`config.mk`:
```
export PLATFORM = asap7
export DESIGN_NAME = ram_arbiter_flat
export DESIGN_NICKNAME = d
export VERILOG_FILES = /design/src/rtl/ram_arbiter_pkg.sv /design/src/rtl/ram_arbiter_if.sv /design/src/rtl/ram_arbiter_arb.sv /design/src/rtl/ram_arbiter.sv /design/src/flat_wrapper.sv
export SDC_FILE = /design/constraint.sdc
export NUM_CORES = 1
export LEC_CHECK = 0
export ABC_AREA = 1
export BUFFER_PORTS_ARGS = -buffer_cell BUFx2_ASAP7_75t_R
export CELL_PAD_IN_SITES_DETAIL_PLACEMENT = 0
export CELL_PAD_IN_SITES_GLOBAL_PLACEMENT = 2
export CORE_MARGIN = 1
export CORE_UTILIZATION = 33
export CORNER = WC
export CTS_BUF_LIST = BUFx8_ASAP7_75t_R
export DETAILED_ROUTE_END_ITERATION = 10
export GPL_TIMING_DRIVEN = 0
export PLACE_DENSITY = 0.81
export SYNTH_ARGS = -nofsm -noshare
export SYNTH_HDL_FRONTEND = slang
export SYNTH_SLANG_ARGS = --single-unit
```
`constraint.sdc`:
```
# times in ps, capacitances in fF
create_clock -name clk -period 570 [get_ports clk]
set_clock_uncertainty 20 [all_clocks]
set_input_delay 171 -clock clk [delete_from_list [all_inputs] [get_ports clk]]
set_output_delay 171 -clock clk [all_outputs]
set_load 5 [all_outputs]
```
`src/rtl/ram_arbiter_pkg.sv`:
```
// subleq_pkg: shared FSM encoding, port indices and timing default for the RAM arbiter
package subleq_pkg;
  typedef enum logic [1:0] {IDLE, SETUP, ACCESS, DONE} arb_state_t;
  localparam logic PORT_CPU = 1'b0;
  localparam logic PORT_HOST = 1'b1;
  localparam int WAIT_CYC_DEF = 1;
endpackage

```
`src/rtl/ram_arbiter_if.sv`:
```
// ram_arbiter_if: requester ports, arbiter status and RAM pins of the two-port arbiter
interface ram_arbiter_if;
  logic cpu_req, host_req, cpu_we, host_we, host_lock;
  logic [7:0] cpu_adr, host_adr, cpu_wdat, host_wdat;
  logic cpu_gnt, host_gnt, cpu_ack, host_ack;
  logic [7:0] rdat, ram_adr, ram_wdat, ram_rdat;
  logic ram_ena, ram_ope, ram_ctl;
  modport master (
    output cpu_req, host_req, cpu_we, host_we, host_lock, cpu_adr, host_adr, cpu_wdat, host_wdat, ram_rdat,
    input cpu_gnt, host_gnt, cpu_ack, host_ack, rdat, ram_adr, ram_wdat, ram_ena, ram_ope, ram_ctl
  );
  modport slave (
    input cpu_req, host_req, cpu_we, host_we, host_lock, cpu_adr, host_adr, cpu_wdat, host_wdat, ram_rdat,
    output cpu_gnt, host_gnt, cpu_ack, host_ack, rdat, ram_adr, ram_wdat, ram_ena, ram_ope, ram_ctl
  );
endinterface

```
`src/rtl/ram_arbiter_arb.sv`:
```
// arb_rr2: two-way round-robin pick with host lock override
module arb_rr2
  import subleq_pkg::*;
(
  input  logic [1:0] req,
  input  logic       lock,
  input  logic       last,
  output logic       winner
);
  // lock forces the host; a tie goes to the port not granted last
  always_comb
    winner = lock ? PORT_HOST : (req[0] & req[1]) ? ~last : req[1] ? PORT_HOST : PORT_CPU;
endmodule

```
`src/rtl/ram_arbiter.sv`:
```
// ram_arbiter: two-port RAM arbiter with setup/strobe/done access sequencing
module ram_arbiter
  import subleq_pkg::*;
#(
  parameter int WAIT_CYC = WAIT_CYC_DEF
) (
  input logic clk,
  input logic res,
  ram_arbiter_if.slave bus
);
  arb_state_t state, state_nx;
  logic owner, we, ptr, winner, req_any, last_cyc;
  logic [2:0] cnt;
  assign req_any = bus.host_req | (bus.cpu_req & ~bus.host_lock);
  assign last_cyc = cnt == 3'(WAIT_CYC - 1);
  arb_rr2 u_arb (
    .req({bus.host_req, bus.cpu_req}),
    .lock(bus.host_lock),
    .last(~ptr),
    .winner(winner)
  );
  // state register
  always_ff @(posedge clk or posedge res)
    if (res) state <= IDLE;
    else state <= state_nx;
  // next state: fixed sequence, only IDLE looks at requests
  always_comb
    state_nx = state == IDLE   ? (req_any ? SETUP : IDLE) :
               state == SETUP  ? ACCESS :
               state == ACCESS ? (last_cyc ? DONE : ACCESS) : IDLE;
  // grant latch, address/data capture, strobe counter and read capture
  always_ff @(posedge clk or posedge res)
    if (res) begin
      owner <= PORT_CPU;
      we <= 1'b0;
      ptr <= PORT_CPU;
      cnt <= '0;
      bus.ram_adr <= '0;
      bus.ram_wdat <= '0;
      bus.rdat <= '0;
    end else begin
      if (state == IDLE && req_any) begin
        owner <= winner;
        ptr <= ~winner;
        we <= winner == PORT_HOST ? bus.host_we : bus.cpu_we;
        bus.ram_adr <= winner == PORT_HOST ? bus.host_adr : bus.cpu_adr;
        bus.ram_wdat <= winner == PORT_HOST ? bus.host_wdat : bus.cpu_wdat;
      end
      cnt <= state == ACCESS ? cnt + 3'd1 : '0;
      if (state == ACCESS && last_cyc && !we) bus.rdat <= bus.ram_rdat;
    end
  // RAM strobes, grants and acks decoded from state
  always_comb begin
    bus.ram_ena = state != IDLE;
    bus.ram_ope = !(state == ACCESS && !we);
    bus.ram_ctl = !(state == ACCESS && we);
    bus.cpu_gnt = state != IDLE && owner == PORT_CPU;
    bus.host_gnt = state != IDLE && owner == PORT_HOST;
    bus.cpu_ack = state == DONE && owner == PORT_CPU;
    bus.host_ack = state == DONE && owner == PORT_HOST;
  end
endmodule

```
`src/flat_wrapper.sv`:
```
// flat-port wrapper written by rule: the top's interface ports become plain ports
module ram_arbiter_flat import subleq_pkg::*;
#(
  parameter int WAIT_CYC = WAIT_CYC_DEF
)
  (clk, res, bus_cpu_req, bus_host_req, bus_cpu_we, bus_host_we, bus_host_lock, bus_cpu_adr, bus_host_adr, bus_cpu_wdat, bus_host_wdat, bus_ram_rdat, bus_cpu_gnt, bus_host_gnt, bus_cpu_ack, bus_host_ack, bus_rdat, bus_ram_adr, bus_ram_wdat, bus_ram_ena, bus_ram_ope, bus_ram_ctl);
  ram_arbiter_if bus_i ();
  input logic clk;
  input logic res;
  input wire logic [$bits(bus_i.cpu_req)-1:0] bus_cpu_req;
  input wire logic [$bits(bus_i.host_req)-1:0] bus_host_req;
  input wire logic [$bits(bus_i.cpu_we)-1:0] bus_cpu_we;
  input wire logic [$bits(bus_i.host_we)-1:0] bus_host_we;
  input wire logic [$bits(bus_i.host_lock)-1:0] bus_host_lock;
  input wire logic [$bits(bus_i.cpu_adr)-1:0] bus_cpu_adr;
  input wire logic [$bits(bus_i.host_adr)-1:0] bus_host_adr;
  input wire logic [$bits(bus_i.cpu_wdat)-1:0] bus_cpu_wdat;
  input wire logic [$bits(bus_i.host_wdat)-1:0] bus_host_wdat;
  input wire logic [$bits(bus_i.ram_rdat)-1:0] bus_ram_rdat;
  output wire logic [$bits(bus_i.cpu_gnt)-1:0] bus_cpu_gnt;
  output wire logic [$bits(bus_i.host_gnt)-1:0] bus_host_gnt;
  output wire logic [$bits(bus_i.cpu_ack)-1:0] bus_cpu_ack;
  output wire logic [$bits(bus_i.host_ack)-1:0] bus_host_ack;
  output wire logic [$bits(bus_i.rdat)-1:0] bus_rdat;
  output wire logic [$bits(bus_i.ram_adr)-1:0] bus_ram_adr;
  output wire logic [$bits(bus_i.ram_wdat)-1:0] bus_ram_wdat;
  output wire logic [$bits(bus_i.ram_ena)-1:0] bus_ram_ena;
  output wire logic [$bits(bus_i.ram_ope)-1:0] bus_ram_ope;
  output wire logic [$bits(bus_i.ram_ctl)-1:0] bus_ram_ctl;
  assign bus_i.cpu_req = bus_cpu_req;
  assign bus_i.host_req = bus_host_req;
  assign bus_i.cpu_we = bus_cpu_we;
  assign bus_i.host_we = bus_host_we;
  assign bus_i.host_lock = bus_host_lock;
  assign bus_i.cpu_adr = bus_cpu_adr;
  assign bus_i.host_adr = bus_host_adr;
  assign bus_i.cpu_wdat = bus_cpu_wdat;
  assign bus_i.host_wdat = bus_host_wdat;
  assign bus_i.ram_rdat = bus_ram_rdat;
  assign bus_cpu_gnt = bus_i.cpu_gnt;
  assign bus_host_gnt = bus_i.host_gnt;
  assign bus_cpu_ack = bus_i.cpu_ack;
  assign bus_host_ack = bus_i.host_ack;
  assign bus_rdat = bus_i.rdat;
  assign bus_ram_adr = bus_i.ram_adr;
  assign bus_ram_wdat = bus_i.ram_wdat;
  assign bus_ram_ena = bus_i.ram_ena;
  assign bus_ram_ope = bus_i.ram_ope;
  assign bus_ram_ctl = bus_i.ram_ctl;
  ram_arbiter #(.WAIT_CYC(WAIT_CYC)) u_core (.clk(clk), .res(res), .bus(bus_i));
endmodule
```
### Word level (Yosys, flattened, before mapping)

Index checks and enable logic that the tools add are counted.

| word-level totals | value |
|---|---|
| register bits | 32 |
| input bits | 47 |
| output and inout port bits | 31 |
| logic and storage cells | 45 |

| operators by class | value |
|---|---|
| equal/unequal tests | 3 |
| reduce and logical (&&, ||, !) cells | 15 |
| bitwise gates (word level) | 6 |
| add/subtract/negate cells | 1 |
| mux-type cells | 12 |

Operators with widths:

| kind | count |
|---|---|
| $mux W8 | 2 |
| $logic_and A1 B1 Y1 | 9 |
| $mux W1 | 6 |
| $mux W2 | 3 |
| $eq A2 B2 Y1 const B | 2 |
| $add A3 B1 Y3 const B | 1 |
| $logic_not A1 Y1 | 3 |
| $logic_not A3 Y1 | 1 |
| $mux W3 | 1 |
| $not A1 Y1 | 3 |
| $and A1 B1 Y1 | 2 |
| $eq A2 B1 Y1 const B | 1 |
| $logic_not A2 Y1 | 1 |
| $reduce_bool A2 Y1 | 1 |
| $or A1 B1 Y1 | 1 |

### Logic depth before layout (Yosys ltp)

Gate-level depths: netlist of run 1.

| depth | value |
|---|---|
| word-level depth | 5 |
| mapped depth | 7 |
| gate-level depth less buffers | 5 |

### By module

A second synthesis of run 1 with hierarchy kept.

| second synthesis, totals | value |
|---|---|
| cell total of the unflattened synthesis | 202 |
| area, all modules | 28.154 µm² |

By module, submodules not included:

| module | cells an instance | sequential area each (µm²) | times used | area an instance (µm²) |
|---|---|---|---|---|
| ram_arbiter | 198 | 12.131 | 1 | 27.804 |
| arb_rr2 | 4 | 0.000 | 1 | 0.350 |

### Worst setup path after synthesis of run 1

Ideal clock, no wire load.

| timing path | value |
|---|---|
| path kind | flip-flop to output port |
| start | register u_core.state[0] |
| end | output bus_cpu_gnt |
| data arrival time | 320.3 ps |
| cell stages (with the launch flop) | 4 |
| buffers on the path | 1 |
| data required time | 379.0 ps |
| slack | 58.7 ps |
| cells stage by stage | DFFASRHQNx1 -> NAND2x1 -> BUFx2 -> AND2x2 |

| on the way | value |
|---|---|
| longest elaborated chain between the ends | 2 |

RTL lines:

| what | line | text |
|---|---|---|
| from (decl) | ram_arbiter.sv:11 | `arb_state_t state, state_nx;` |
| from (signal assigned) | ram_arbiter.sv:25 | `else state <= state_nx;` |
| $reduce_bool A2 Y1 | - |  |
| named net bus_ram_ena | flat_wrapper.sv:27 | `output wire logic [$bits(bus_i.ram_ena)-1:0] bus_ram_ena;` |
| $logic_and A1 B1 Y1 | ram_arbiter.sv:57 | `bus.cpu_gnt = state != IDLE && owner == PORT_CPU;` |
| to (decl) | flat_wrapper.sv:20 | `output wire logic [$bits(bus_i.cpu_gnt)-1:0] bus_cpu_gnt;` |

The timed path passes the listed nets, and every way through them passes these cells.

### Worst setup path after layout of run 1

| timing path | value |
|---|---|
| start | register u_core.state[0] |
| end | output bus_ram_ope |

| on the way | value |
|---|---|
| longest elaborated chain between the ends | 3 |

RTL lines:

| what | line | text |
|---|---|---|
| $eq A2 B2 Y1 | ram_arbiter.sv:55 | `bus.ram_ope = !(state == ACCESS && !we);` |
| $logic_and A1 B1 Y1 | ram_arbiter.sv:55 |  |
| $logic_not A1 Y1 | ram_arbiter.sv:55 |  |
| to (decl) | flat_wrapper.sv:28 | `output wire logic [$bits(bus_i.ram_ope)-1:0] bus_ram_ope;` |

No other way between the ends.

==> flow_summary.toml, run 1 <==
[pwr]
power_density_nw_per_um2 = 8485
p_int_mw = 0.1897
seqPwrFrac_pct = 26.9
p_comb_share_pct = 61.5
p_clk_share_pct = 11.6
p_leak_nw = 392.2
power_mw = 0.3603
peakVddDrop_uv = 2771
p_switching_mw = 0.1702
swShare_pct = 47.25

[critical_path]
cp-end-kind = "output port"
critPathTopFamily = "buffers and inverters"
path_buf_inv = 3
critPathRequiredTime_ps = 379
cpMaxStageDelayCell = "DFFASRHQNx1"
crit_chain = "BUFx6f, INVx4, NOR2x2, NAND2x2, BUFx2"
cp.arrival_ps = 361
startpoint = "u_core.state[0]"
r2r.worst_path.cells = 6
crit_type = "flip-flop to output port"
reg2reg_from = "u_core.ptr"
r2r_slack_ps = 200
r2r_end = "u_core.bus.ram_wdat[0]"
critical_path.max_stage_delay_ps = 92
cp-start-kind = "flip-flop"
cp_max_fo = 10

[job]
drv_cap = 0

[detailed_routing]
viasPerCell = 5.252
dr.first_iter.drc_count = 28
drc = 0
firstDrtPassIters = 2
drt-total-wl_um = 664
vias = 2316
wl_per_cell_um = 1.506
ant_nets = 0

[synthesis]
ys_seq_area_share_pct = 38.29
synth-main-ff-cell = "DFFASRHQNx1"
yosysMostFrequentCell = "INVx1"
netlist_instances = 250
syn_avg_cell_area_um2 = 0.1267
synth_xor_area_share_pct = 0.5062
synth-seq-cells = 32
synthTopCellsByCount = "74 x INVx1, 54 x OAI21x1, 35 x AOI21x1"
synthAdderAreaFrac_pct = 0
ys.warnings.count = 1
synth_top_area_share_pct = 38.29
synth_area_leaders = "DFFASRHQNx1 38%, OAI21x1 20%, AOI21x1 13%"
synth-async-reset-ratio_pct = 100.0
synth_compound_area_share_pct = 33.36
synth_comb_area_leader = "compound AO/OA/AOI/OAI gates"
yosysTopAreaCell = "DFFASRHQNx1"
ys_types = 25
syn_area_um2 = 31.68
synthSimpleGateAreaFrac_pct = 12.15

[placement]
dp_cells = 429
routabilityCongestion = 0.5138
dp_hpwl_um = 527.5
port_buffers = 77

[cts]
cts_buffer_depth = 2
cts-buffers-inserted = 5
path_clk_slew_ps = 21
insertion_delay_ps = 65
htreeDepth = 2
cts_tree = "done"
cts_sinks = 32
cts_root_buffer = "BUFx8"

[sta]
drv_slew = 0
fmax_ghz = 1.811
hold_viol = 0
whs_ps = 73.87
rsz0062_at_grt = "no"
min_period_ps = 552.1
slew_headroom_pct = 57.82
fin_tns_setup_ps = 0
setup_viol = 0
finalCritPeriodShare_pct = 96.86
tightest_slew_ps = 135.0

[die]
fp-row-count = 35
die_w_um = 11.80
dieArea_um2 = 139.2
die_y_um = 11.80
start_util_pct = 34.49
io_pins = 78
core_um2 = 91.85

[grt]
use_m3_pct = 11.18
use_m2_pct = 13.78
grt_pass1_vias = 2369
busiest_layer = "M2"
grt_overflow_total = 0
groute.usage.overall_pct = 6.147
grt_pass1_wl_um = 1088
grt_max_degree = 19
grt_use_m4_pct = 3.198

[min_path]
hp-class = "flip-flop to flip-flop"
holdPathStages = 1
hold_end = "u_core.cnt[2]"
min_from = "u_core.cnt[2]"

[finish]
drive_gt1_share_pct = 32.08
final_nets = 418
layout.cells.non_filler = 441
antenna_cells = 0
area_growth_syn_to_layout_pct = 34.01
final_util_pct = 46.22

[run_status]
outcome = "completed"
-- cell families (layout without fill, tap and decap cells) --
| kind of cell | after synthesis | after routing |
|---|---|---|
| other | 1 | 32 |
| DFF | 32 | 32 |
| xor gates and xnor gates | 1 | 1 |
| and+or+nand+nor | 37 | 37 |
| AOI/OAI and AO/OA | 91 | 91 |
| buffers and inverters | 88 | 178 |
-- stage by stage --
step           worst slack, ps  area, um^2
2_1_floorplan            58.68       33.04
3_3_place_gp             29.45       40.69
3_5_place_dp             26.66       40.94
4_1_cts                  5.467       42.24
5_1_grt                  1.700       42.46
6_report                 17.87       42.46
-- metal layers --
layer / wire length [um] / vias up
M7: 0 / -
M4: 63 / 35
M5: 35 / 0
M6: 0 / 0
M2: 274 / 1214
M1: - / 964
M3: 291 / 103
-- power by group through the flow --
stage	Clock, mW	Sequential (mW)	Combinational, mW
2_1_floorplan	0	0.0982	0.171
3_3_place_gp	0	0.0993	0.214
3_5_place_dp	0	0.0993	0.216
4_1_cts	0.0426	0.0970	0.222
5_1_grt	0.0443	0.0983	0.234
6_report	0.0417	0.0969	0.222
-- how the worst max path moves through the flow --
stage                       end  slack, ps  depth (start not counted)
floorplan           bus_cpu_gnt         59                          3
global placement    bus_cpu_gnt         29                          4
detailed placement  bus_cpu_gnt         27                          4
CTS                 bus_cpu_gnt          5                          4
global route        bus_ram_ope          2                          5
finish              bus_ram_ope         18                          5
-- repair_timing --
action / in CTS / in global routing
gates resized for setup: 3 / 0
hold buffers: 0 / 0
setup buffers: 2 / 3
pin swaps: 0 / 1
setup endpoints to repair: 3 / 2
hold endpoints to repair: 0 / 0
-- sequential cells by signal, indices dropped and copies added (netlist names) --
register             cells
u_core.bus.ram_adr       8
u_core.bus.rdat          8
u_core.ptr               1
u_core.cnt               3
u_core.we                1
u_core.bus.ram_wdat      8
u_core.owner             1
u_core.state             2
-- layout by cell type (no fill, tap or decap) --
master | netlist | routed
BUFx2 | 3 | 83
INVx1 | 74 | 74
OAI21x1 | 54 | 54
AOI21x1 | 35 | 35
DFFASRHQNx1 | 32 | 32
TIEHIx1 | 1 | 32
NAND2x1 | 20 | 19
NAND2x2 | 4 | 5
BUFx8 | 0 | 5
BUFx6f | 3 | 4
AND3x1 | 4 | 4
INVx2 | 1 | 3
BUFx4f | 1 | 2
BUFx3 | 2 | 2
NOR2x2 | 2 | 2
BUFx12f | 2 | 2
OR2x2 | 2 | 2
AND2x2 | 2 | 2
OA21x2 | 1 | 1
INVx3 | 1 | 1
NAND3x2 | 1 | 1
INVx4 | 1 | 1
NOR2x1 | 1 | 1
AND2x4 | 1 | 1
AO21x1 | 1 | 1
XOR2x2 | 1 | 1
BUFx12 | 0 | 1
-- layout make-up --
cell class              count  area (um^2)
flip-flops and latches     32        12.13
clock buffers               5       0.8748
well taps                  70        2.041
inverters                  77        3.470
plain buffers              11        1.516
tie cells                  32        1.400
repair buffers             83        6.284
fillers                   525        49.40
multi-input cells         129        14.64
clock inverters             2       0.1021
Power figures use the tool's default switching activity.
==> run 2: changes to the inputs <==
Settings changed: CORE_ASPECT_RATIO from default to 0.8.
==> flow_summary.toml, run 2 (synthesis results as in run 1) <==
[sta]
hold_viol = 0
whs_ps = 74.63
rsz0062_at_grt = "no"
tightest_slew_ps = 134.8
min_period_ps = 551.8
drv_slew = 0
fin_tns_setup_ps = 0
slew_headroom_pct = 57.87
finalCritPeriodShare_pct = 96.81
fmax_ghz = 1.812
setup_slack_ps = 18.20
setup_viol = 0

[detailed_routing]
wl_per_cell_um = 1.493
firstDrtPassIters = 3
viasPerCell = 5.381
dr_wl_m3_um = 294
m4_length_um = 50
dr.first_iter.drc_count = 30
drc = 0
vias = 2389
ant_nets = 0
wl_m2_um = 274
drt-total-wl_um = 663

[grt]
grt_pass1_vias = 2402
groute.usage.overall_pct = 6.130
grt_max_degree = 20
grt_overflow_total = 0
grt_pass1_wl_um = 1085

[critical_path]
worstSetupPathDepth = 5
crit_type = "flip-flop to output port"
crit_chain = "BUFx3, NAND2x2, BUFx4f, AND2x2, BUFx2"
critical_path.max_stage_delay_ps = 93
critPathTopFamily = "buffers and inverters"
cp-start-kind = "flip-flop"
r2r_slack_ps = 195
cpMaxStageDelayCell = "DFFASRHQNx1"
critPathRequiredTime_ps = 379
cp_max_fo = 10
path_buf_inv = 3
cp-end-kind = "output port"
r2r.worst_path.cells = 6
cp.arrival_ps = 361

[die]
fp-row-count = 32
io_pins = 78
die_w_um = 12.95
dieArea_um2 = 139.4
core_um2 = 94.25
start_util_pct = 33.62
die_y_um = 10.76

[placement]
dp_cells = 423
placed_area_um2 = 40.74
port_buffers = 77
routabilityCongestion = 0.5268
post-place-ws_ps = 32.03
dp_hpwl_um = 531.5

[finish]
antenna_cells = 0
final_util_pct = 45.56
layout.cells.non_filler = 444
layout_commonest_cell = "BUFx2"
final_nets = 426
nFillCells = 551
drive_gt1_share_pct = 33.42
largestRegisters = "u_core.bus.ram_adr: 8 flops, u_core.bus.ram_wdat: 8 flops, u_core.bus.rdat: 8 flops"
stdcell_area_um2 = 42.94
area_growth_syn_to_layout_pct = 35.53
final_cell_mix = "91 x BUFx2, 75 x INVx1, 54 x OAI21x1"

[cts]
postCtsHoldBufs = 0
cts_sinks = 32
cts-buffers-inserted = 5
cts_buffer_depth = 2
htreeDepth = 2
insertion_delay_ps = 65
path_clk_slew_ps = 21
cts_root_buffer = "BUFx8"
cts_tree = "done"

[min_path]
holdPathStages = 3
hp-class = "flip-flop to flip-flop"

[job]
drv_cap = 0

[run_status]
outcome = "completed"

[pwr]
power_density_nw_per_um2 = 8633
p_leak_nw = 401.4
power_mw = 0.3707
peakVddDrop_uv = 4216
-- run 2: cell count changes in the layout (fill, tap and decap cells not counted) --
cell,previous run,this run
BUFx6f,4,3
BUFx8,5,6
BUFx10,0,1
INVx2,3,2
BUFx12,1,0
BUFx2,83,91
INVx1,74,75
BUFx3,2,3
-- run 2: worst register-to-register path, stage by stage, from the launching register on --
cell and delay [ps]:
DFFASRHQNx1 120, INVx1 30, OAI21x1 52, BUFx6f 56, AOI21x1 26, OAI21x1 24, NAND2x2 17
-- run 2: area by class of cell --
cell class | count | area (um^2) | share of cell area [%]
timing repair buffer | 91 | 6.780 | 15.79
tap | 64 | 1.866 | 4.346
clock buffer | 6 | 1.050 | 2.445
multi-input combinational | 129 | 14.64 | 34.09
tie | 32 | 1.400 | 3.260
buffer | 11 | 1.516 | 3.531
clock inverter | 2 | 0.08748 | 0.2037
sequential | 32 | 12.13 | 28.25
inverter | 77 | 3.470 | 8.081
-- run 2: final timing paths --
check                              startpoint                     end
setup reg to reg                   u_core.ptr  u_core.bus.ram_wdat[0]
min in group asynchronous                 res   u_core.bus.ram_adr[4]
max in group asynchronous                 res  u_core.bus.ram_wdat[1]
hold reg to reg            u_core.bus.rdat[0]      u_core.bus.rdat[0]
setup / recovery              u_core.state[0]             bus_cpu_gnt
hold / removal             u_core.bus.rdat[0]      u_core.bus.rdat[0]
-- run 2: power by group --
| group | internal [mW] | leakage (nW) | switching [mW] |
|---|---|---|---|
| Combinational | 0.0841 | 308 | 0.142 |
| Clock | 0.0284 | 20.5 | 0.0183 |
| Sequential | 0.0860 | 73.0 | 0.0111 |
-- run 2: repair_timing --
action,CTS,global route
setup endpoints to repair,3,3
resized for setup,3,0
pin swaps,1,1
setup buffers,4,9
-- run 2: metal layers --
layer / GRT usage, % / up-vias / share of wire, %
M5: 2.471 / 0 / 6.6
M4: 2.691 / 55 / 7.5
M6: 0 / 0 / 0
M3: 11.05 / 103 / 44
M1: - / 981 / -
M7: 0 / - / 0
M2: 14.01 / 1250 / 41
==> run 3: changes to the inputs <==
Settings changed: CELL_PAD_IN_SITES_DETAIL_PLACEMENT 0 to 1, CORE_ASPECT_RATIO 0.8 to 1.4.
==> flow_summary.toml, run 3 (synthesis results as in run 1) <==
[detailed_routing]
dr.first_iter.drc_count = 17
viasPerCell = 5.194
ant_nets = 0
vias = 2358
drt-total-wl_um = 701
firstDrtPassIters = 2
wl_per_cell_um = 1.544
drc = 0

[cts]
cts_sinks = 32
insertion_delay_ps = 66
cts_buffer_depth = 2
postCtsHoldBufs = 0
cts-buffers-inserted = 5
path_clk_slew_ps = 21
cts_tree = "done"
cts_root_buffer = "BUFx8"
htreeDepth = 2

[run_status]
outcome = "completed"

[finish]
antenna_cells = 0
final_cell_mix = "82 x BUFx2, 74 x INVx1, 54 x OAI21x1"
area_growth_syn_to_layout_pct = 35.07
largestRegisters = "u_core.bus.ram_adr: 8 flops, u_core.bus.ram_wdat: 8 flops, u_core.bus.rdat: 8 flops"
stdcell_area_um2 = 42.79
drive_gt1_share_pct = 31.89
layout_commonest_cell = "BUFx2"
final_nets = 417
final_util_pct = 45.97

[sta]
fin_tns_setup_ps = 0
fmax_ghz = 1.805
tightest_slew_ps = 135.7
setup_viol = 0
setup_slack_ps = 16.09
rsz0062_at_grt = "no"
drv_slew = 0
min_period_ps = 553.9
finalCritPeriodShare_pct = 97.18
slew_headroom_pct = 57.60
hold_viol = 0

[critical_path]
critical_path.max_stage_delay_ps = 93
cp.arrival_ps = 363
critPathRequiredTime_ps = 379
cp-end-kind = "output port"
crit_chain = "BUFx6f, INVx4, NOR2x2, NAND2x2, BUFx2"
cp-start-kind = "flip-flop"
cpMaxStageDelayCell = "DFFASRHQNx1"
crit_type = "flip-flop to output port"
cp_max_fo = 10
r2r.worst_path.cells = 6

[grt]
grt_pass1_vias = 2473
grt_use_m4_pct = 2.442
grt_max_degree = 19
grt_pass1_wl_um = 1152
grt_overflow_total = 0
use_m3_pct = 12.92
groute.usage.overall_pct = 6.510
use_m2_pct = 13.35
busiest_layer = "M2"

[die]
die_y_um = 13.59
dieArea_um2 = 139.8
fp-row-count = 42
die_w_um = 10.28
io_pins = 78
core_um2 = 93.08
start_util_pct = 34.04

[pwr]
power_density_nw_per_um2 = 8418
peakVddDrop_uv = 1937
power_mw = 0.3602
p_leak_nw = 391.2

[min_path]
hp-class = "flip-flop to flip-flop"
holdPathStages = 1

[placement]
post-place-ws_ps = 32.94
dp_hpwl_um = 574.4
routabilityCongestion = 0.4978
port_buffers = 77
placed_area_um2 = 41.35

[job]
drv_cap = 0
==> run 3: critical path: cells and delay by family (launching register included) <==
family        cells  cell delay [ps]
buf+inv           3              115
simple gates      2               86
flops             1               93
==> run 3: stage by stage <==
stage          hold WS, ps  std cells
6_report             74.43        454
5_1_grt              78.97        454
4_1_cts              75.17        452
3_5_place_dp         75.04        443
3_3_place_gp         73.48        442
2_1_floorplan        70.59        281
==> run 3: cell type report <==
type,count,area [um^2]
Timing Repair Buffer,82,6.211
Multi-Input combinational cell,129,14.64
Clock buffer,5,0.8748
Clock inverter,2,0.1021
Sequential cell,32,12.13
Buffer,11,1.516
Inverter,77,3.470
Fill cell,686,50.29
Tie cell,32,1.400
Tap cell,84,2.449
==> run 3: per-layer routing <==
metal	part of all wire, %	routed length (um)
M2	38	267
M3	48	334
M4	7.0	49
M5	7.0	49
M6	0	0
M7	0	0
==> run 3: final timing paths <==
check,slack (ps),to,from
worst max-delay path,16,bus_ram_ope,u_core.state[0]
max in group asynchronous,326,u_core.bus.ram_adr[5],res
worst max register to register,195,u_core.bus.ram_wdat[0],u_core.ptr
worst min register to register,74,u_core.cnt[2],u_core.cnt[2]
min in group asynchronous,105,u_core.bus.rdat[5],res
worst min-delay path,74,u_core.cnt[2],u_core.cnt[2]
==> run 3: power breakdown <==
group / total, mW / switching [mW] / leakage (nW) / internal [mW]
registers: 0.0973 / 0.0112 / 73.0 / 0.0860
logic: 0.221 / 0.141 / 301 / 0.0790
clock network: 0.0422 / 0.0183 / 17.6 / 0.0239
total: 0.360 / 0.171 / 391 / 0.189
==> run 3: repair_timing <==
| item | in CTS | in global routing |
|---|---|---|
| setup buffers | 2 | 2 |
| setup endpoints to repair | 3 | 2 |
| resized for setup | 2 | 1 |
| pin swaps | 0 | 1 |
